`src/rtl/seq_pkg.sv`:
```
// Shared types, width helpers and default control words for the microsequencer.
package seq_pkg;

   typedef enum logic [1:0] {
      FETCH0 = 2'd0,
      FETCH1 = 2'd1,
      EXEC   = 2'd2,
      HALT   = 2'd3
   } seq_state_e;

   localparam logic [15:0] DEF_IDLE_WORD   = 16'h0FFF;
   localparam logic [15:0] DEF_FETCH0_WORD = 16'h0BF7;
   localparam logic [15:0] DEF_FETCH1_WORD = 16'h1DFF;

   function automatic int step_w_f(input int max_steps);
      return $clog2(max_steps);
   endfunction

   // Execute-step index width; never collapses below one bit for 3-step builds.
   function automatic int ustep_w_f(input int max_steps);
      int w;
      w = $clog2(max_steps - 32'sd2);
      return (w < 32'sd1) ? 32'sd1 : w;
   endfunction

endpackage

```
`src/rtl/microsequencer_if.sv`:
```
// Sequencer <-> IR/flags/ROM/datapath bundle; SEQ_SINGLE_STEP_EN adds STEP_MODE.
interface microsequencer_if #(
   parameter int OPCODE_W  = 4,
   parameter int CTRL_W    = 16,
   parameter int MAX_STEPS = 6
);
   import seq_pkg::*;

   localparam int STEP_W  = step_w_f(MAX_STEPS);
   localparam int USTEP_W = ustep_w_f(MAX_STEPS);
   localparam int UADDR_W = OPCODE_W + 2 + USTEP_W;

   logic [OPCODE_W-1:0] OPCODE;
   logic                CF;
   logic                ZF;
   logic [UADDR_W-1:0]  UADDR;
   logic [CTRL_W-1:0]   UWORD;
   logic                UEND;
   logic                UHLT;
   logic                RESUME;
   logic [CTRL_W-1:0]   CTRL;
   logic                T0;
   logic                HALTED;
   logic [STEP_W-1:0]   STEP;

`ifdef SEQ_SINGLE_STEP_EN
   logic                STEP_MODE;

   modport master (
      input  OPCODE, CF, ZF, UWORD, UEND, UHLT, RESUME, STEP_MODE,
      output UADDR, CTRL, T0, HALTED, STEP
   );
   modport slave (
      output OPCODE, CF, ZF, UWORD, UEND, UHLT, RESUME, STEP_MODE,
      input  UADDR, CTRL, T0, HALTED, STEP
   );
`else
   modport master (
      input  OPCODE, CF, ZF, UWORD, UEND, UHLT, RESUME,
      output UADDR, CTRL, T0, HALTED, STEP
   );
   modport slave (
      output OPCODE, CF, ZF, UWORD, UEND, UHLT, RESUME,
      input  UADDR, CTRL, T0, HALTED, STEP
   );
`endif

endinterface

```
`src/rtl/seq_step_counter.sv`:
```
// T-state counter clocked on the falling edge; clear wins over enable.
module seq_step_counter #(
   parameter int WIDTH = 3
) (
   input  logic             clk_i,
   input  logic             rst_ni,
   input  logic             clr_i,
   input  logic             en_i,
   output logic [WIDTH-1:0] cnt_o
);

   logic [WIDTH-1:0] cnt_q;
   logic [WIDTH-1:0] cnt_d;

   // Next count: clear, increment or hold
   always_comb begin
      cnt_d = cnt_q;
      if (clr_i) begin
         cnt_d = '0;
      end else if (en_i) begin
         cnt_d = cnt_q + WIDTH'(1);
      end else begin
         cnt_d = cnt_q;
      end
   end

   // Count register
   always_ff @(negedge clk_i or negedge rst_ni) begin
      if (!rst_ni) begin
         cnt_q <= '0;
      end else begin
         cnt_q <= cnt_d;
      end
   end

   assign cnt_o = cnt_q;

endmodule

```
`src/rtl/microsequencer.sv`:
```
// Fetch/execute/halt microsequencer driving the datapath control word from an async ROM.
// Optional single-instruction stepping is enabled by defining SEQ_SINGLE_STEP_EN.
module microsequencer
   import seq_pkg::*;
#(
   parameter int              OPCODE_W    = 4,
   parameter int              CTRL_W      = 16,
   parameter int              MAX_STEPS   = 6,
   parameter logic [CTRL_W-1:0] IDLE_WORD   = CTRL_W'(DEF_IDLE_WORD),
   parameter logic [CTRL_W-1:0] FETCH0_WORD = CTRL_W'(DEF_FETCH0_WORD),
   parameter logic [CTRL_W-1:0] FETCH1_WORD = CTRL_W'(DEF_FETCH1_WORD)
) (
   input  logic             CLK,
   input  logic             RESETn,
   microsequencer_if.master bus
);

   localparam int                STEP_W    = step_w_f(MAX_STEPS);
   localparam int                USTEP_W   = ustep_w_f(MAX_STEPS);
   localparam logic [STEP_W-1:0] LAST_STEP = STEP_W'(MAX_STEPS - 1);

   seq_state_e        state_q, state_d;
   logic              started_q;
   logic              cf_q, cf_d;
   logic              zf_q, zf_d;
   logic [STEP_W-1:0] step_s;
   logic              en_s;
   logic              clr_s;
   logic              step_mode_s;
   logic [CTRL_W-1:0] ctrl_s;

`ifdef SEQ_SINGLE_STEP_EN
   assign step_mode_s = bus.STEP_MODE;
`else
   assign step_mode_s = 1'b0;
`endif

   // Next-state decode; the first edge after reset release keeps FETCH0
   always_comb begin
      state_d = state_q;
      case (state_q)
         FETCH0: begin
            if (started_q) begin
               state_d = FETCH1;
            end else begin
               state_d = FETCH0;
            end
         end
         FETCH1: state_d = EXEC;
         EXEC: begin
            if (bus.UHLT) begin
               state_d = HALT;
            end else if (bus.UEND || (step_s == LAST_STEP)) begin
               if (step_mode_s) begin
                  state_d = HALT;
               end else begin
                  state_d = FETCH0;
               end
            end else begin
               state_d = EXEC;
            end
         end
         HALT: begin
            if (bus.RESUME) begin
               state_d = FETCH0;
            end else begin
               state_d = HALT;
            end
         end
         default: state_d = FETCH0;
      endcase
   end

   // Flags are captured once per instruction, as FETCH0 is left
   always_comb begin
      if ((state_q == FETCH0) && (state_d != FETCH0)) begin
         cf_d = bus.CF;
         zf_d = bus.ZF;
      end else begin
         cf_d = cf_q;
         zf_d = zf_q;
      end
   end

   // State and latched-flag registers
   always_ff @(negedge CLK or negedge RESETn) begin
      if (!RESETn) begin
         state_q   <= FETCH0;
         started_q <= 1'b0;
         cf_q      <= 1'b0;
         zf_q      <= 1'b0;
      end else begin
         state_q   <= state_d;
         started_q <= 1'b1;
         cf_q      <= cf_d;
         zf_q      <= zf_d;
      end
   end

   assign en_s  = (state_d == FETCH1) || (state_d == EXEC);
   assign clr_s = ~en_s;

   seq_step_counter #(
      .WIDTH (STEP_W)
   ) u_step_counter (
      .clk_i  (CLK),
      .rst_ni (RESETn),
      .clr_i  (clr_s),
      .en_i   (en_s),
      .cnt_o  (step_s)
   );

   // Control word select, forced idle while reset is held
   always_comb begin
      ctrl_s = IDLE_WORD;
      if (!RESETn) begin
         ctrl_s = IDLE_WORD;
      end else begin
         case (state_q)
            FETCH0:  ctrl_s = FETCH0_WORD;
            FETCH1:  ctrl_s = FETCH1_WORD;
            EXEC:    ctrl_s = bus.UWORD;
            HALT:    ctrl_s = IDLE_WORD;
            default: ctrl_s = IDLE_WORD;
         endcase
      end
   end

   assign bus.CTRL   = ctrl_s;
   assign bus.T0     = RESETn && (state_q == FETCH0);
   assign bus.HALTED = RESETn && (state_q == HALT);
   assign bus.STEP   = step_s;
   assign bus.UADDR  = {bus.OPCODE, cf_q, zf_q, USTEP_W'(step_s - STEP_W'(2))};

endmodule

```
`src/flat_wrapper.sv`:
```
// flat-port wrapper written by rule: the top's interface ports become plain ports
module microsequencer_flat import seq_pkg::*;
#(
   parameter int              OPCODE_W    = 4,
   parameter int              CTRL_W      = 16,
   parameter int              MAX_STEPS   = 6,
   parameter logic [CTRL_W-1:0] IDLE_WORD   = CTRL_W'(DEF_IDLE_WORD),
   parameter logic [CTRL_W-1:0] FETCH0_WORD = CTRL_W'(DEF_FETCH0_WORD),
   parameter logic [CTRL_W-1:0] FETCH1_WORD = CTRL_W'(DEF_FETCH1_WORD)
)
  (CLK, RESETn, bus_OPCODE, bus_CF, bus_ZF, bus_UWORD, bus_UEND, bus_UHLT, bus_RESUME, bus_UADDR, bus_CTRL, bus_T0, bus_HALTED, bus_STEP);
  microsequencer_if #(.OPCODE_W(OPCODE_W), .CTRL_W(CTRL_W), .MAX_STEPS(MAX_STEPS)) bus_i ();
  input  logic CLK;
  input  logic RESETn;
  input wire logic [$bits(bus_i.OPCODE)-1:0] bus_OPCODE;
  input wire logic [$bits(bus_i.CF)-1:0] bus_CF;
  input wire logic [$bits(bus_i.ZF)-1:0] bus_ZF;
  input wire logic [$bits(bus_i.UWORD)-1:0] bus_UWORD;
  input wire logic [$bits(bus_i.UEND)-1:0] bus_UEND;
  input wire logic [$bits(bus_i.UHLT)-1:0] bus_UHLT;
  input wire logic [$bits(bus_i.RESUME)-1:0] bus_RESUME;
  output wire logic [$bits(bus_i.UADDR)-1:0] bus_UADDR;
  output wire logic [$bits(bus_i.CTRL)-1:0] bus_CTRL;
  output wire logic [$bits(bus_i.T0)-1:0] bus_T0;
  output wire logic [$bits(bus_i.HALTED)-1:0] bus_HALTED;
  output wire logic [$bits(bus_i.STEP)-1:0] bus_STEP;
  assign bus_i.OPCODE = bus_OPCODE;
  assign bus_i.CF = bus_CF;
  assign bus_i.ZF = bus_ZF;
  assign bus_i.UWORD = bus_UWORD;
  assign bus_i.UEND = bus_UEND;
  assign bus_i.UHLT = bus_UHLT;
  assign bus_i.RESUME = bus_RESUME;
  assign bus_UADDR = bus_i.UADDR;
  assign bus_CTRL = bus_i.CTRL;
  assign bus_T0 = bus_i.T0;
  assign bus_HALTED = bus_i.HALTED;
  assign bus_STEP = bus_i.STEP;
  microsequencer #(.OPCODE_W(OPCODE_W), .CTRL_W(CTRL_W), .MAX_STEPS(MAX_STEPS), .IDLE_WORD(IDLE_WORD), .FETCH0_WORD(FETCH0_WORD), .FETCH1_WORD(FETCH1_WORD)) u_core (.CLK(CLK), .RESETn(RESETn), .bus(bus_i));
endmodule
```
`config.mk`:
```
export PLATFORM = asap7
export DESIGN_NAME = microsequencer_flat
export DESIGN_NICKNAME = d
export VERILOG_FILES = /design/src/rtl/seq_pkg.sv /design/src/rtl/microsequencer_if.sv /design/src/rtl/seq_step_counter.sv /design/src/rtl/microsequencer.sv /design/src/flat_wrapper.sv
export SDC_FILE = /design/constraint.sdc
export NUM_CORES = 1
export LEC_CHECK = 0
export BUFFER_PORTS_ARGS = -buffer_cell BUFx2_ASAP7_75t_R
export CORE_ASPECT_RATIO = 1.1
export CORE_MARGIN = 2.5
export CORE_UTILIZATION = 27
export CORNER = BC
export DETAILED_ROUTE_END_ITERATION = 6
export PLACE_DENSITY_LB_ADDON = 0.12
export SLEW_MARGIN = 15
export SYNTH_ARGS = -nofsm -noshare
export SYNTH_HDL_FRONTEND = slang
export SYNTH_HIERARCHICAL = 1
export SYNTH_MINIMUM_KEEP_SIZE = 0
export SYNTH_SLANG_ARGS = --single-unit
```
`constraint.sdc`:
```
# times in ps, capacitances in fF
create_clock -name CLK -period 220 [get_ports CLK]
set_input_delay 33 -clock CLK [delete_from_list [all_inputs] [get_ports CLK]]
set_output_delay 33 -clock CLK [all_outputs]
set_load 0.5 [all_outputs]
```
==> summary.log, run 1 <==
qor: sta.worst-slew-pin-transition 47.4 ps
qor: pwr.total_power 0.532 mW
qor: pwr.vdd_drop_max 10900 uV
qor: placement.port-buffer-count 47
qor: yosys.synthCells 86
qor: sta.timing.final.hold_violations 0
qor: setup_path.r2r_start u_core/state_q[0]$_DFF_NN0_
qor: setup_path.critical_path_required 187 ps
qor: global_routing.first_global_vias 1079
qor: floorplanning.initial_core_util 29.2%
qor: yosys.synthTopCellsByArea DFFASRHQNx1_ASAP7_75t_R, OR3x1_ASAP7_75t_R, AND2x2_ASAP7_75t_R, AND3x1_ASAP7_75t_R, BUFx2_ASAP7_75t_R
qor: clocking.tritoncts.num_buffers 3
qor: placement.placed_area 15.5 um2
qor: yosys.yosysSeqAreaShare 30.5%
qor: worst_hold_path.hold_path.startpoint u_core/zf_q$_DFFE_NN0P_
qor: sta.setup_violations 27
qor: clocking.cts_root_buf BUFx2_ASAP7_75t_R
qor: placement.detailed_placement_hpwl 316 um
qor: cells_and_area.final_design_area_no_fill 17.1 um2
qor: clocking.clock_path_buffers 2
qor: yosys.post-synth-top-area-cell DFFASRHQNx1_ASAP7_75t_R
qor: sta.worst_slew_margin_rel 85.2%
qor: drt.drt_pre_antenna_iters 2
qor: clocking.hold_buffers 0
qor: yosys.synthArstFlopShare 100%
qor: sta.setup_ws -80.9 ps
qor: yosys.synthDistinctLibCells 26
qor: sta.clock_skew 2.08 ps
qor: placement.place_congestion 0.468
qor: setup_path.worst_r2r_endpoint u_core/u_step_counter/cnt_o[2]$_DFFE_NN0P_
qor: yosys.synth.avg_cell_area 0.116 um2
qor: floorplanning.die_y 11.4 um
qor: outcome.violations_in_the_final_reports negative setup slack
qor: yosys.synth_top_cell_area_share 30.5%
qor: pwr.power.leakage 11.2 nW
qor: sta.rsz0062_at_grt yes
qor: yosys.post-synth-top-count-cell INVx1_ASAP7_75t_R
qor: cells_and_area.layout_utilization 50.2%
qor: yosys.synth_top_flop_cell DFFASRHQNx1_ASAP7_75t_R
qor: worst_hold_path.worst_hold_path.endpoint u_core/zf_q$_DFFE_NN0P_
qor: cells_and_area.area_growth 71.7%
qor: yosys.yosys_warnings 34
qor: global_routing.gr-usage-m3 6.52%
qor: global_routing.grt_max_degree 14
qor: setup_path.crit_fanout 4
qor: clocking.cts.htree.levels 1
qor: worst_hold_path.holdCritPathClass reg -> reg
qor: global_routing.grt_remaining_overflow 0
qor: drt.vias_per_cell 5.00
qor: global_routing.top_usage_layer M3
qor: setup_path.endpoint_kind output port
qor: cells_and_area.antenna-diode-count 0
qor: drt.detail_route.iter0.violations 15
qor: worst_hold_path.holdPathStages 2
qor: setup_path.ff2ff_setup_slack 11 ps
qor: cells_and_area.fin_cells 201
qor: drt.vias 1005
qor: clocking.insertion_delay 36 ps
qor: floorplanning.design.die.area 123 um2
qor: global_routing.global_route.usage.m2 4.94%
qor: floorplanning.dieWidth 10.8 um
qor: cells_and_area.num-nets-final 186
qor: clocking.clock_tree_from_tritoncts done
qor: floorplanning.fp-row-count 22
qor: global_routing.grtUsageTotal 3.45%
qor: yosys.post_synthesis_sequential_element_count 8
qor: placement.post-place-cells 187
qor: floorplanning.io_pins 56
qor: run.drv.max_cap_violation_count 0
qor: clocking.worst_setup_hold_path_clk_slew 7 ps
qor: pwr.power_density_of_the_placed_cells 31200 mW/mm2
qor: setup_path.reg2regPathDepth 8
qor: outcome.result_of_the_run complete, but fails checks
qor: placement.place_ws -49.7 ps
qor: floorplanning.design.core.area 34.0 um2
qor: global_routing.global_route_wire_length_before_repair 518 um
qor: yosys.synth.cell_area 9.94 um2
qor: setup_path.critPathKind reg -> out
qor: drt.drc_errors_left 0
qor: setup_path.worst-endpoint-arrival 268 ps
qor: yosys.yosys-top-cells-count INVx1_ASAP7_75t_R, OR3x1_ASAP7_75t_R, BUFx2_ASAP7_75t_R, DFFASRHQNx1_ASAP7_75t_R
qor: setup_path.cp-start-kind register
qor: global_routing.global_route.usage.m4 2.72%
qor: drt.drt-total-wl 353 um
qor: drt.drt-wirelength-per-cell 1.76 um
qor: sta.final-max-slew-violation-count 0
qor: cells_and_area.drive_gt1_share 56.7%
qor: drt.final_antenna_net_count 0
qor: clocking.cts_sinks 8
==> flip-flops by register name, indices dropped and copies added, names as in the netlist <==
| name | cells |
|---|---|
| u_core/u_step_counter/cnt_o | 3 |
| u_core/state_q | 2 |
| u_core/cf_q | 1 |
| u_core/zf_q | 1 |
| u_core/started_q | 1 |
==> through the flow <==
step,hold WS (ps),setup TNS [ps]
finish,49.3,-1558
CTS,49.1,-1574
global placement,39.2,-805
detailed placement,39.6,-818
global route,51.6,-1716
floorplan,38.1,-440
==> logic make-up (layout without fill, tap and decap cells) <==
group / Yosys count / count (layout) / synth area share [%]
compound gates: 15 / 15 / 17.3
xor+xnor: 1 / 1 / 1.61
buf+inv: 27 / 91 / 19.2
flops: 8 / 8 / 30.5
other cells: 2 / 9 / 0.880
simple gates: 33 / 33 / 30.5
==> how the worst max path moves through the flow <==
| stage | from | end | slack (ps) | cells after the start |
|---|---|---|---|---|
| CTS | u_core/state_q[0]$_DFF_NN0_ | bus_CTRL[12] | -81 | 5 |
| global route | u_core/state_q[0]$_DFF_NN0_ | bus_CTRL[12] | -87 | 5 |
| global placement | bus_UHLT | u_core/u_step_counter/cnt_o[2]$_DFFE_NN0P_ | -49 | 6 |
| finish | u_core/state_q[0]$_DFF_NN0_ | bus_CTRL[12] | -81 | 5 |
| detailed placement | bus_UHLT | u_core/u_step_counter/cnt_o[2]$_DFFE_NN0P_ | -50 | 6 |
| floorplan | bus_UHLT | u_core/u_step_counter/cnt_o[2]$_DFFE_NN0P_ | -34 | 5 |
==> what timing repair did <==
| item | 4_1_cts | 5_1_grt |
|---|---|---|
| endpoints found under the setup margin | 28 | 27 |
| pin swaps | 5 | 0 |
| setup buffers | 4 | 1 |
| resized for setup | 34 | 0 |
==> cell usage in the layout (no fill, tap or decap) <==
master / instances
NOR2x1_ASAP7_75t_R: 2
OR3x1_ASAP7_75t_R: 11
INVx2_ASAP7_75t_R: 3
BUFx12f_ASAP7_75t_R: 1
OAI21x1_ASAP7_75t_R: 3
OA21x2_ASAP7_75t_R: 2
AOI21x1_ASAP7_75t_R: 3
OR3x2_ASAP7_75t_R: 1
OR4x1_ASAP7_75t_R: 1
XNOR2x2_ASAP7_75t_R: 1
AND2x2_ASAP7_75t_R: 6
INVx4_ASAP7_75t_R: 1
BUFx6f_ASAP7_75t_R: 5
DFFASRHQNx1_ASAP7_75t_R: 8
OA31x2_ASAP7_75t_R: 1
AND3x1_ASAP7_75t_R: 7
TIEHIx1_ASAP7_75t_R: 9
OAI22x1_ASAP7_75t_R: 1
AND4x1_ASAP7_75t_R: 2
AND5x1_ASAP7_75t_R: 1
INVx8_ASAP7_75t_R: 1
INVx6_ASAP7_75t_R: 1
BUFx2_ASAP7_75t_R: 23
INVx1_ASAP7_75t_R: 16
NAND2x2_ASAP7_75t_R: 1
AND2x4_ASAP7_75t_R: 1
AO21x2_ASAP7_75t_R: 1
AO21x1_ASAP7_75t_R: 4
BUFx3_ASAP7_75t_R: 40
==> critical path, stage by stage (launching register included) <==
cell,delay (ps)
DFFASRHQNx1_ASAP7_75t_R,54
BUFx6f_ASAP7_75t_R,22
INVx8_ASAP7_75t_R,6
AND2x4_ASAP7_75t_R,13
OA21x2_ASAP7_75t_R,14
BUFx3_ASAP7_75t_R,12
==> cell type report <==
| class | instances | area (um2) |
|---|---|---|
| Clock buffer | 3 | 0.219 |
| Clock inverter | 8 | 0.350 |
| Multi-Input combinational cell | 49 | 4.97 |
| Inverter | 14 | 0.875 |
| Sequential cell | 8 | 3.03 |
| Timing Repair Buffer | 66 | 5.95 |
| Tie cell | 9 | 0.394 |
| Tap cell | 44 | 1.28 |
| Fill cell | 214 | 16.9 |
==> report_power, final <==
part           total, mW  internal (mW)  switching (mW)
registers         0.0929         0.0754          0.0175
clock network     0.0600         0.0262          0.0338
logic              0.379          0.221           0.158
total              0.532          0.323           0.209
==> per-layer routing <==
metal | part of all wire (%) | vias up | wire length [um]
M1 | - | 407 | -
M2 | 27 | 486 | 94
M3 | 41 | 66 | 143
M4 | 15 | 44 | 52
M5 | 18 | 2 | 62
M6 | 0 | 0 | 0
M7 | 0 | - | 0
(Power assumes the default switching activity.)
==> inputs of run 2 (changes only) <==
Settings changed: CTS_BUF_LIST set to BUFx8_ASAP7_75t_R BUFx16f_ASAP7_75t_R, SYNTH_HIERARCHICAL 1 to not set, SYNTH_MINIMUM_KEEP_SIZE 0 to not set.
==> run 2 against run 1 <==
Against the previous run:
- first-iteration DRC count grew 130%
- worst setup slack gained 1.1 ps
- non-clock buffer count grew 1
- synthesized cell count shrank 15%
- clock skew shrank 0.53 ps
- sequential power grew 5.2%
- largest power group unchanged
- the flow still finishes with violations (negative setup slack)
- register-to-register slack gained 33 ps
- combinational power shrank 11%
==> summary.log, run 2 <==
qor: outcome.result_of_the_run complete, but fails checks [unchanged]
qor: outcome.violations_in_the_final_reports negative setup slack [unchanged]
qor: drt.drt_pre_antenna_iters 4 [was 2]
qor: sta.clock_skew 1.55 ps [was 2.08 ps]
qor: placement.place_congestion 0.440 [was 0.468]
qor: setup_path.critical_path.cell_chain NAND2x2 > BUFx6f > OR3x1 > BUFx3 [was BUFx6f > INVx8 > AND2x4 > OA21x2 > BUFx3]
qor: cells_and_area.num-nets-final 177 [was 186]
qor: global_routing.grt_remaining_overflow 0 [unchanged]
qor: drt.drt-wirelength-per-cell 1.58 um [was 1.76 um]
qor: setup_path.critical_path_required 187 ps [about the same]
qor: cells_and_area.antenna-diode-count 0 [unchanged]
qor: clocking.insertion_delay 39 ps [was 36 ps]
qor: sta.worst_slew_margin_rel 85.6% [was 85.2%]
qor: global_routing.first_global_vias 913 [was 1079]
qor: yosys.yosys-top-cells-count OR3x1_ASAP7_75t_R, BUFx2_ASAP7_75t_R, INVx1_ASAP7_75t_R [was INVx1_ASAP7_75t_R, OR3x1_ASAP7_75t_R, BUFx2_ASAP7_75t_R, DFFASRHQNx1_ASAP7_75t_R]
qor: sta.final-max-slew-violation-count 0 [unchanged]
qor: setup_path.worst-endpoint-arrival 267 ps [was 268 ps]
qor: cells_and_area.multi_input_area 4.13 um2 [was 4.97 um2]
qor: sta.rsz0062_at_grt yes [unchanged]
qor: yosys.synth.cell_area 8.49 um2 [was 9.94 um2]
qor: cells_and_area.seq_area 3.03 um2 [unchanged]
qor: floorplanning.fp-row-count 21 [was 22]
qor: cells_and_area.final_common_cell BUFx3_ASAP7_75t_R [unchanged]
qor: drt.wl_on_m2 108 um [was 94 um]
qor: cells_and_area.drive_gt1_share 59.5% [was 56.7%]
qor: yosys.post-synth-top-area-cell DFFASRHQNx1_ASAP7_75t_R [unchanged]
qor: drt.wl_m3 104 um [was 143 um]
qor: drt.vias_per_cell 4.66 [was 5.00]
qor: drt.final_antenna_net_count 0 [unchanged]
qor: yosys.yosys_warnings 1 [was 34]
qor: clocking.cts.htree.levels 1 [unchanged]
qor: sta.setup_ws -79.8 ps [was -80.9 ps]
qor: floorplanning.dieWidth 10.3 um [was 10.8 um]
qor: yosys.yosysSeqAreaShare 35.7% [was 30.5%]
qor: placement.port-buffer-count 47 [unchanged]
qor: sta.setup_total_negative_slack -1584 ps [was -1558 ps]
qor: drt.drt-total-wl 301 um [was 353 um]
qor: global_routing.global_route_wire_length_before_repair 467 um [was 518 um]
qor: setup_path.endpoint_kind output port [unchanged]
qor: floorplanning.design.die.area 113 um2 [was 123 um2]
qor: drt.wl_m4 47 um [was 52 um]
qor: setup_path.cp-start-kind register [unchanged]
qor: floorplanning.io_pins 56 [unchanged]
qor: pwr.power.leakage 10.4 nW [was 11.2 nW]
qor: cells_and_area.area_growth 88.0% [was 71.7%]
qor: setup_path.worst_path_max_delay_cell DFFASRHQNx1_ASAP7_75t_R [unchanged]
qor: clocking.clock_path_buffers 2 [unchanged]
qor: pwr.total_power 0.540 mW [was 0.532 mW]
qor: setup_path.critical_path_buf_inv_count 2 [was 3]
qor: clocking.cts_root_buf BUFx8_ASAP7_75t_R [was BUFx2_ASAP7_75t_R]
qor: yosys.synthDistinctLibCells 22 [was 26]
qor: clocking.cts_sinks 8 [unchanged]
qor: clocking.tritoncts.num_buffers 3 [unchanged]
qor: cells_and_area.layout_utilization 53.2% [was 50.2%]
qor: yosys.post_synthesis_sequential_element_count 8 [unchanged]
qor: cells_and_area.layout.cells.most_common_list BUFx3_ASAP7_75t_R, BUFx2_ASAP7_75t_R, INVx1_ASAP7_75t_R [unchanged]
qor: clocking.worst_setup_hold_path_clk_slew 6 ps [was 7 ps]
qor: worst_hold_path.holdCritPathClass reg -> reg [unchanged]
qor: sta.setup_violations 25 [was 27]
qor: setup_path.critPathKind reg -> out [unchanged]
qor: setup_path.cp_slowest_stage_delay 52 ps [was 54 ps]
qor: floorplanning.die_y 10.9 um [was 11.4 um]
qor: clocking.clock_tree_from_tritoncts done [unchanged]
qor: sta.timing.final.hold_violations 0 [unchanged]
qor: sta.worst-slew-pin-transition 46.1 ps [was 47.4 ps]
qor: yosys.synth_top_cell_area_share 35.7% [was 30.5%]
qor: sta.hold_ws 51.9 ps [was 49.3 ps]
qor: pwr.vdd_drop_max 11800 uV [was 10900 uV]
qor: global_routing.grt_max_degree 14 [unchanged]
qor: drt.drc_errors_left 0 [unchanged]
qor: drt.vias 885 [was 1005]
qor: setup_path.crit_fanout 9 [was 4]
qor: yosys.synthCells 73 [was 86]
qor: yosys.synth.avg_cell_area 0.116 um2 [about the same]
qor: yosys.synth_top_flop_cell DFFASRHQNx1_ASAP7_75t_R [unchanged]
qor: placement.place_ws -42.1 ps [was -49.7 ps]
qor: yosys.post-synth-top-count-cell OR3x1_ASAP7_75t_R [was INVx1_ASAP7_75t_R]
qor: floorplanning.design.core.area 30.0 um2 [was 34.0 um2]
qor: drt.detail_route.iter0.violations 34 [was 15]
qor: cells_and_area.largest_register_ffs 3 [unchanged]
qor: pwr.power_density_of_the_placed_cells 33900 mW/mm2 [was 31200 mW/mm2]
qor: run.drv.max_cap_violation_count 0 [unchanged]
qor: cells_and_area.final.fill_count 184 [was 214]
qor: placement.detailed_placement_hpwl 263 um [was 316 um]
qor: setup_path.worst_path_dominant_cell_family flip-flops [unchanged]
qor: floorplanning.initial_core_util 28.3% [was 29.2%]
qor: yosys.synthTopCellsByArea DFFASRHQNx1_ASAP7_75t_R, OR3x1_ASAP7_75t_R, BUFx2_ASAP7_75t_R, AND3x1_ASAP7_75t_R, NAND2x1_ASAP7_75t_R [was DFFASRHQNx1_ASAP7_75t_R, OR3x1_ASAP7_75t_R, AND2x2_ASAP7_75t_R, AND3x1_ASAP7_75t_R, BUFx2_ASAP7_75t_R]
qor: yosys.synthArstFlopShare 100% [unchanged]
qor: global_routing.grtUsageTotal 3.33% [was 3.45%]
[run 2: changes by cell type in the layout (fill, tap and decap cells not counted), sizes merged, moves of 2 or more]
cell and delta:
INV -4, NAND2 +4, AND2 -3, AOI21 -2, OAI21 -2
[run 2: layout make-up]
cell class	count	area share (%)
multi-input combinational	43	25.9
inverter	10	3.29
clock inverter	8	2.19
sequential	8	19.0
tie	9	2.47
timing repair buffer	67	36.2
tap	42	7.68
clock buffer	3	3.29
[run 2: power by group]
part           internal (mW)  total (mW)  switching [mW]
combinational          0.211       0.337           0.126
clock                 0.0697       0.106          0.0360
sequential            0.0790      0.0977          0.0187
[run 2: repair_timing]
action / 4_1_cts / 5_1_grt
hold buffers: 0 / 0
setup buffers: 6 / 3
setup endpoints to repair: 25 / 25
pin swaps: 6 / 3
hold endpoints to repair: 0 / 0
resized for setup: 26 / 2
[run 2: kinds of logic (layout without fill, tap and decap cells)]
kind of cell / count (synthesis) / after routing / share of synthesized area (%)
AOI/OAI and AO/OA: 11 / 11 / 13.6
xor gates and xnor gates: 1 / 1 / 1.89
buffers and inverters: 21 / 88 / 15.8
DFF: 8 / 8 / 35.7
other: 1 / 9 / 0.515
and+or+nand+nor: 31 / 31 / 32.5
[run 2: metrics by stage]
stage | instance area [um2] | std cells
after CTS | 15.7 | 187
after detailed placement | 13.8 | 171
after floorplan | 9.00 | 81
after global placement | 13.8 | 171
final | 16.0 | 190
after global routing | 16.0 | 190
[run 2: worst paths after layout]
path / start / to / slack [ps] / depth (start not counted)
setup / recovery: u_core.state_q[0]$_DFF_NN0_ / bus_CTRL[8] / -80 / 4
hold / removal: u_core.u_step_counter.cnt_o[0]$_DFF_NN0_ / u_core.u_step_counter.cnt_o[0]$_DFF_NN0_ / 52 / 1
setup reg to reg: u_core.state_q[0]$_DFF_NN0_ / u_core.state_q[1]$_DFF_NN0_ / 45 / 7
hold reg to reg: u_core.u_step_counter.cnt_o[0]$_DFF_NN0_ / u_core.u_step_counter.cnt_o[0]$_DFF_NN0_ / 52 / 1
max in group asynchronous: RESETn / u_core.state_q[1]$_DFF_NN0_ / 101 / 1
min in group asynchronous: RESETn / u_core.u_step_counter.cnt_o[1]$_DFF_NN0_ / 107 / 1
[run 2: metal layers]
layer / vias to the layer above / track usage, % / share of wire (%)
M2: 415 / 6.06 / 36
M1: 372 / - / -
M4: 27 / 2.84 / 16
M3: 69 / 4.90 / 35
M5: 2 / 3.02 / 13
M6: 0 / 0.0531 / 0
M7: - / 0 / 0
==> inputs of run 3 (changes only) <==
Settings changed: REMOVE_ABC_BUFFERS set to 1.
==> run 3 against run 2 <==
Against the previous run:
- the run still ends with negative setup slack unresolved
- clock power hardly changed
- sequential power down 3.2%
- non-clock buffer count decreased by 5
- combinational power down 9.2%
- worst setup slack improved by 2.0 ps
- clock skew decreased by 0.29 ps
- hold slack improved by 4.0 ps
- die area did not move
==> summary.log, run 3 (same netlist as run 2, synthesis figures left out) <==
qor: setup_path.crit_fanout 11 [was 9]
qor: sta.worst-slew-pin-transition 43.2 ps [was 46.1 ps]
qor: drt.drc_errors_left 0 [unchanged]
qor: clocking.clock_tree_from_tritoncts done [unchanged]
qor: cells_and_area.area_growth 81.3% [was 88.0%]
qor: floorplanning.initial_core_util 28.3% [unchanged]
qor: cells_and_area.final_common_cell BUFx3_ASAP7_75t_R [unchanged]
qor: worst_hold_path.holdCritPathClass reg -> reg [unchanged]
qor: clocking.cts.htree.levels 1 [unchanged]
qor: pwr.total_power 0.507 mW [was 0.540 mW]
qor: drt.detail_route.iter0.violations 17 [was 34]
qor: setup_path.worst-endpoint-arrival 265 ps [was 267 ps]
qor: sta.setup_violations 25 [unchanged]
qor: placement.place_congestion 0.441 [was 0.440]
qor: floorplanning.fp-row-count 21 [unchanged]
qor: floorplanning.dieWidth 10.3 um [unchanged]
qor: cells_and_area.seq_area 3.03 um2 [unchanged]
qor: cells_and_area.largest_register_ffs 3 [unchanged]
qor: clocking.worst_setup_hold_path_clk_slew 6 ps [about the same]
qor: cells_and_area.layout.cells.most_common_list BUFx3_ASAP7_75t_R, BUFx2_ASAP7_75t_R, INVx1_ASAP7_75t_R [unchanged]
qor: setup_path.cp-start-kind register [unchanged]
qor: floorplanning.io_pins 56 [unchanged]
qor: sta.rsz0062_at_grt yes [unchanged]
qor: sta.hold_ws 55.9 ps [was 51.9 ps]
qor: floorplanning.die_y 10.9 um [unchanged]
qor: cells_and_area.antenna-diode-count 0 [unchanged]
qor: pwr.vdd_drop_max 10300 uV [was 11800 uV]
qor: clocking.cts_root_buf BUFx8_ASAP7_75t_R [unchanged]
qor: placement.post-place-cells 170 [was 171]
qor: floorplanning.design.core.area 30.0 um2 [unchanged]
qor: placement.detailed_placement_hpwl 262 um [was 263 um]
qor: clocking.cts_sinks 8 [unchanged]
qor: sta.timing.final.hold_violations 0 [unchanged]
qor: global_routing.first_global_vias 902 [was 913]
qor: drt.vias 889 [was 885]
qor: drt.drt_pre_antenna_iters 3 [was 4]
qor: pwr.power_density_of_the_placed_cells 32900 mW/mm2 [was 33900 mW/mm2]
qor: cells_and_area.final.fill_count 195 [was 184]
qor: run.drv.max_cap_violation_count 0 [unchanged]
qor: placement.port-buffer-count 47 [unchanged]
qor: clocking.insertion_delay 39 ps [about the same]
qor: global_routing.grtUsageTotal 3.33% [about the same]
qor: outcome.result_of_the_run complete, but fails checks [unchanged]
qor: drt.final_antenna_net_count 0 [unchanged]
qor: sta.final-max-slew-violation-count 0 [unchanged]
qor: setup_path.endpoint_kind output port [unchanged]
qor: pwr.power.leakage 9.83 nW [was 10.4 nW]
qor: clocking.clock_path_buffers 2 [unchanged]
qor: cells_and_area.multi_input_area 4.07 um2 [was 4.13 um2]
qor: placement.placed_area 13.7 um2 [was 13.8 um2]
qor: drt.drt-total-wl 306 um [was 301 um]
qor: clocking.tritoncts.num_buffers 3 [unchanged]
qor: outcome.violations_in_the_final_reports negative setup slack [unchanged]
qor: drt.drt-wirelength-per-cell 1.65 um [was 1.58 um]
qor: setup_path.critical_path_required 187 ps [about the same]
qor: cells_and_area.layout_utilization 51.3% [was 53.2%]
qor: global_routing.grt_remaining_overflow 0 [unchanged]
qor: cells_and_area.final_design_area_no_fill 15.4 um2 [was 16.0 um2]
qor: setup_path.critPathKind reg -> out [unchanged]
qor: sta.clock_skew 1.26 ps [was 1.55 ps]
qor: global_routing.grt_max_degree 14 [unchanged]
qor: cells_and_area.num-nets-final 172 [was 177]
qor: cells_and_area.fin_cells 185 [was 190]
qor: global_routing.global_route_wire_length_before_repair 481 um [was 467 um]
qor: sta.setup_ws -77.8 ps [was -79.8 ps]
qor: worst_hold_path.holdPathStages 2 [was 1]
qor: cells_and_area.drive_gt1_share 56.6% [was 59.5%]
qor: drt.vias_per_cell 4.81 [was 4.66]
qor: setup_path.reg2regPathDepth 7 [unchanged]
qor: floorplanning.design.die.area 113 um2 [unchanged]
qor: sta.worst_slew_margin_rel 86.5% [was 85.6%]
run 3: changes by cell type in the layout (fill, tap and decap cells not counted), sizes merged:
cell  delta
BUF      -5
run 3: layer usage:
metal / GRT usage, % / wire length (um) / up-vias
M7: 0 / 0 / -
M6: 0.212 / 0 / 0
M5: 2.60 / 31 / 4
M4: 2.63 / 47 / 31
M3: 5.05 / 113 / 62
M2: 6.35 / 112 / 430
M1: - / - / 362
run 3: worst paths after layout:
path	start	end	slack, ps
max	u_core.state_q[0]$_DFF_NN0_	bus_CTRL[11]	-78
min	u_core.started_q$_DFF_NN0_	u_core.state_q[0]$_DFF_NN0_	56
max reg2reg	u_core.state_q[1]$_DFF_NN0_	u_core.u_step_counter.cnt_o[2]$_DFF_NN0_	47
min reg2reg	u_core.started_q$_DFF_NN0_	u_core.state_q[0]$_DFF_NN0_	56
max in group asynchronous	RESETn	u_core.state_q[0]$_DFF_NN0_	101
min in group asynchronous	RESETn	u_core.u_step_counter.cnt_o[1]$_DFF_NN0_	107
run 3: what timing repair did:
action / in CTS / in global routing
setup buffers: 4 / 1
gates cloned: 0 / 0
gates resized for setup: 25 / 1
pin swaps: 5 / 1
endpoints found under the setup margin: 25 / 25
hold buffers: 0 / 0
run 3: worst max-delay path, cell delays in order, from the launching register on:
cell and delay [ps]:
DFFASRHQNx1_ASAP7_75t_R 48, NAND2x1_ASAP7_75t_R 13, BUFx6f_ASAP7_75t_R 19, OR3x1_ASAP7_75t_R 21, BUFx3_ASAP7_75t_R 13
run 3: final cells by class:
cell class	instances	area share [%]
tie cells	9	2.56
well taps	42	7.96
flip-flops and latches	8	19.7
inverters	10	3.32
clock buffers	3	3.41
repair buffers	62	34.3
clock inverters	8	2.27
multi-input cells	43	26.4
run 3: stage by stage:
step	setup slack [ps]	setup TNS [ps]
3_3_place_gp	-36.5	-658
6_report	-77.8	-1543
3_5_place_dp	-38.0	-682
5_1_grt	-83.7	-1675
4_1_cts	-78.1	-1568
2_1_floorplan	-60.1	-786
run 3: report_power, final:
| group | switching, mW | internal (mW) |
|---|---|---|
| combinational | 0.121 | 0.185 |
| clock | 0.0361 | 0.0697 |
| sequential | 0.0156 | 0.0790 |
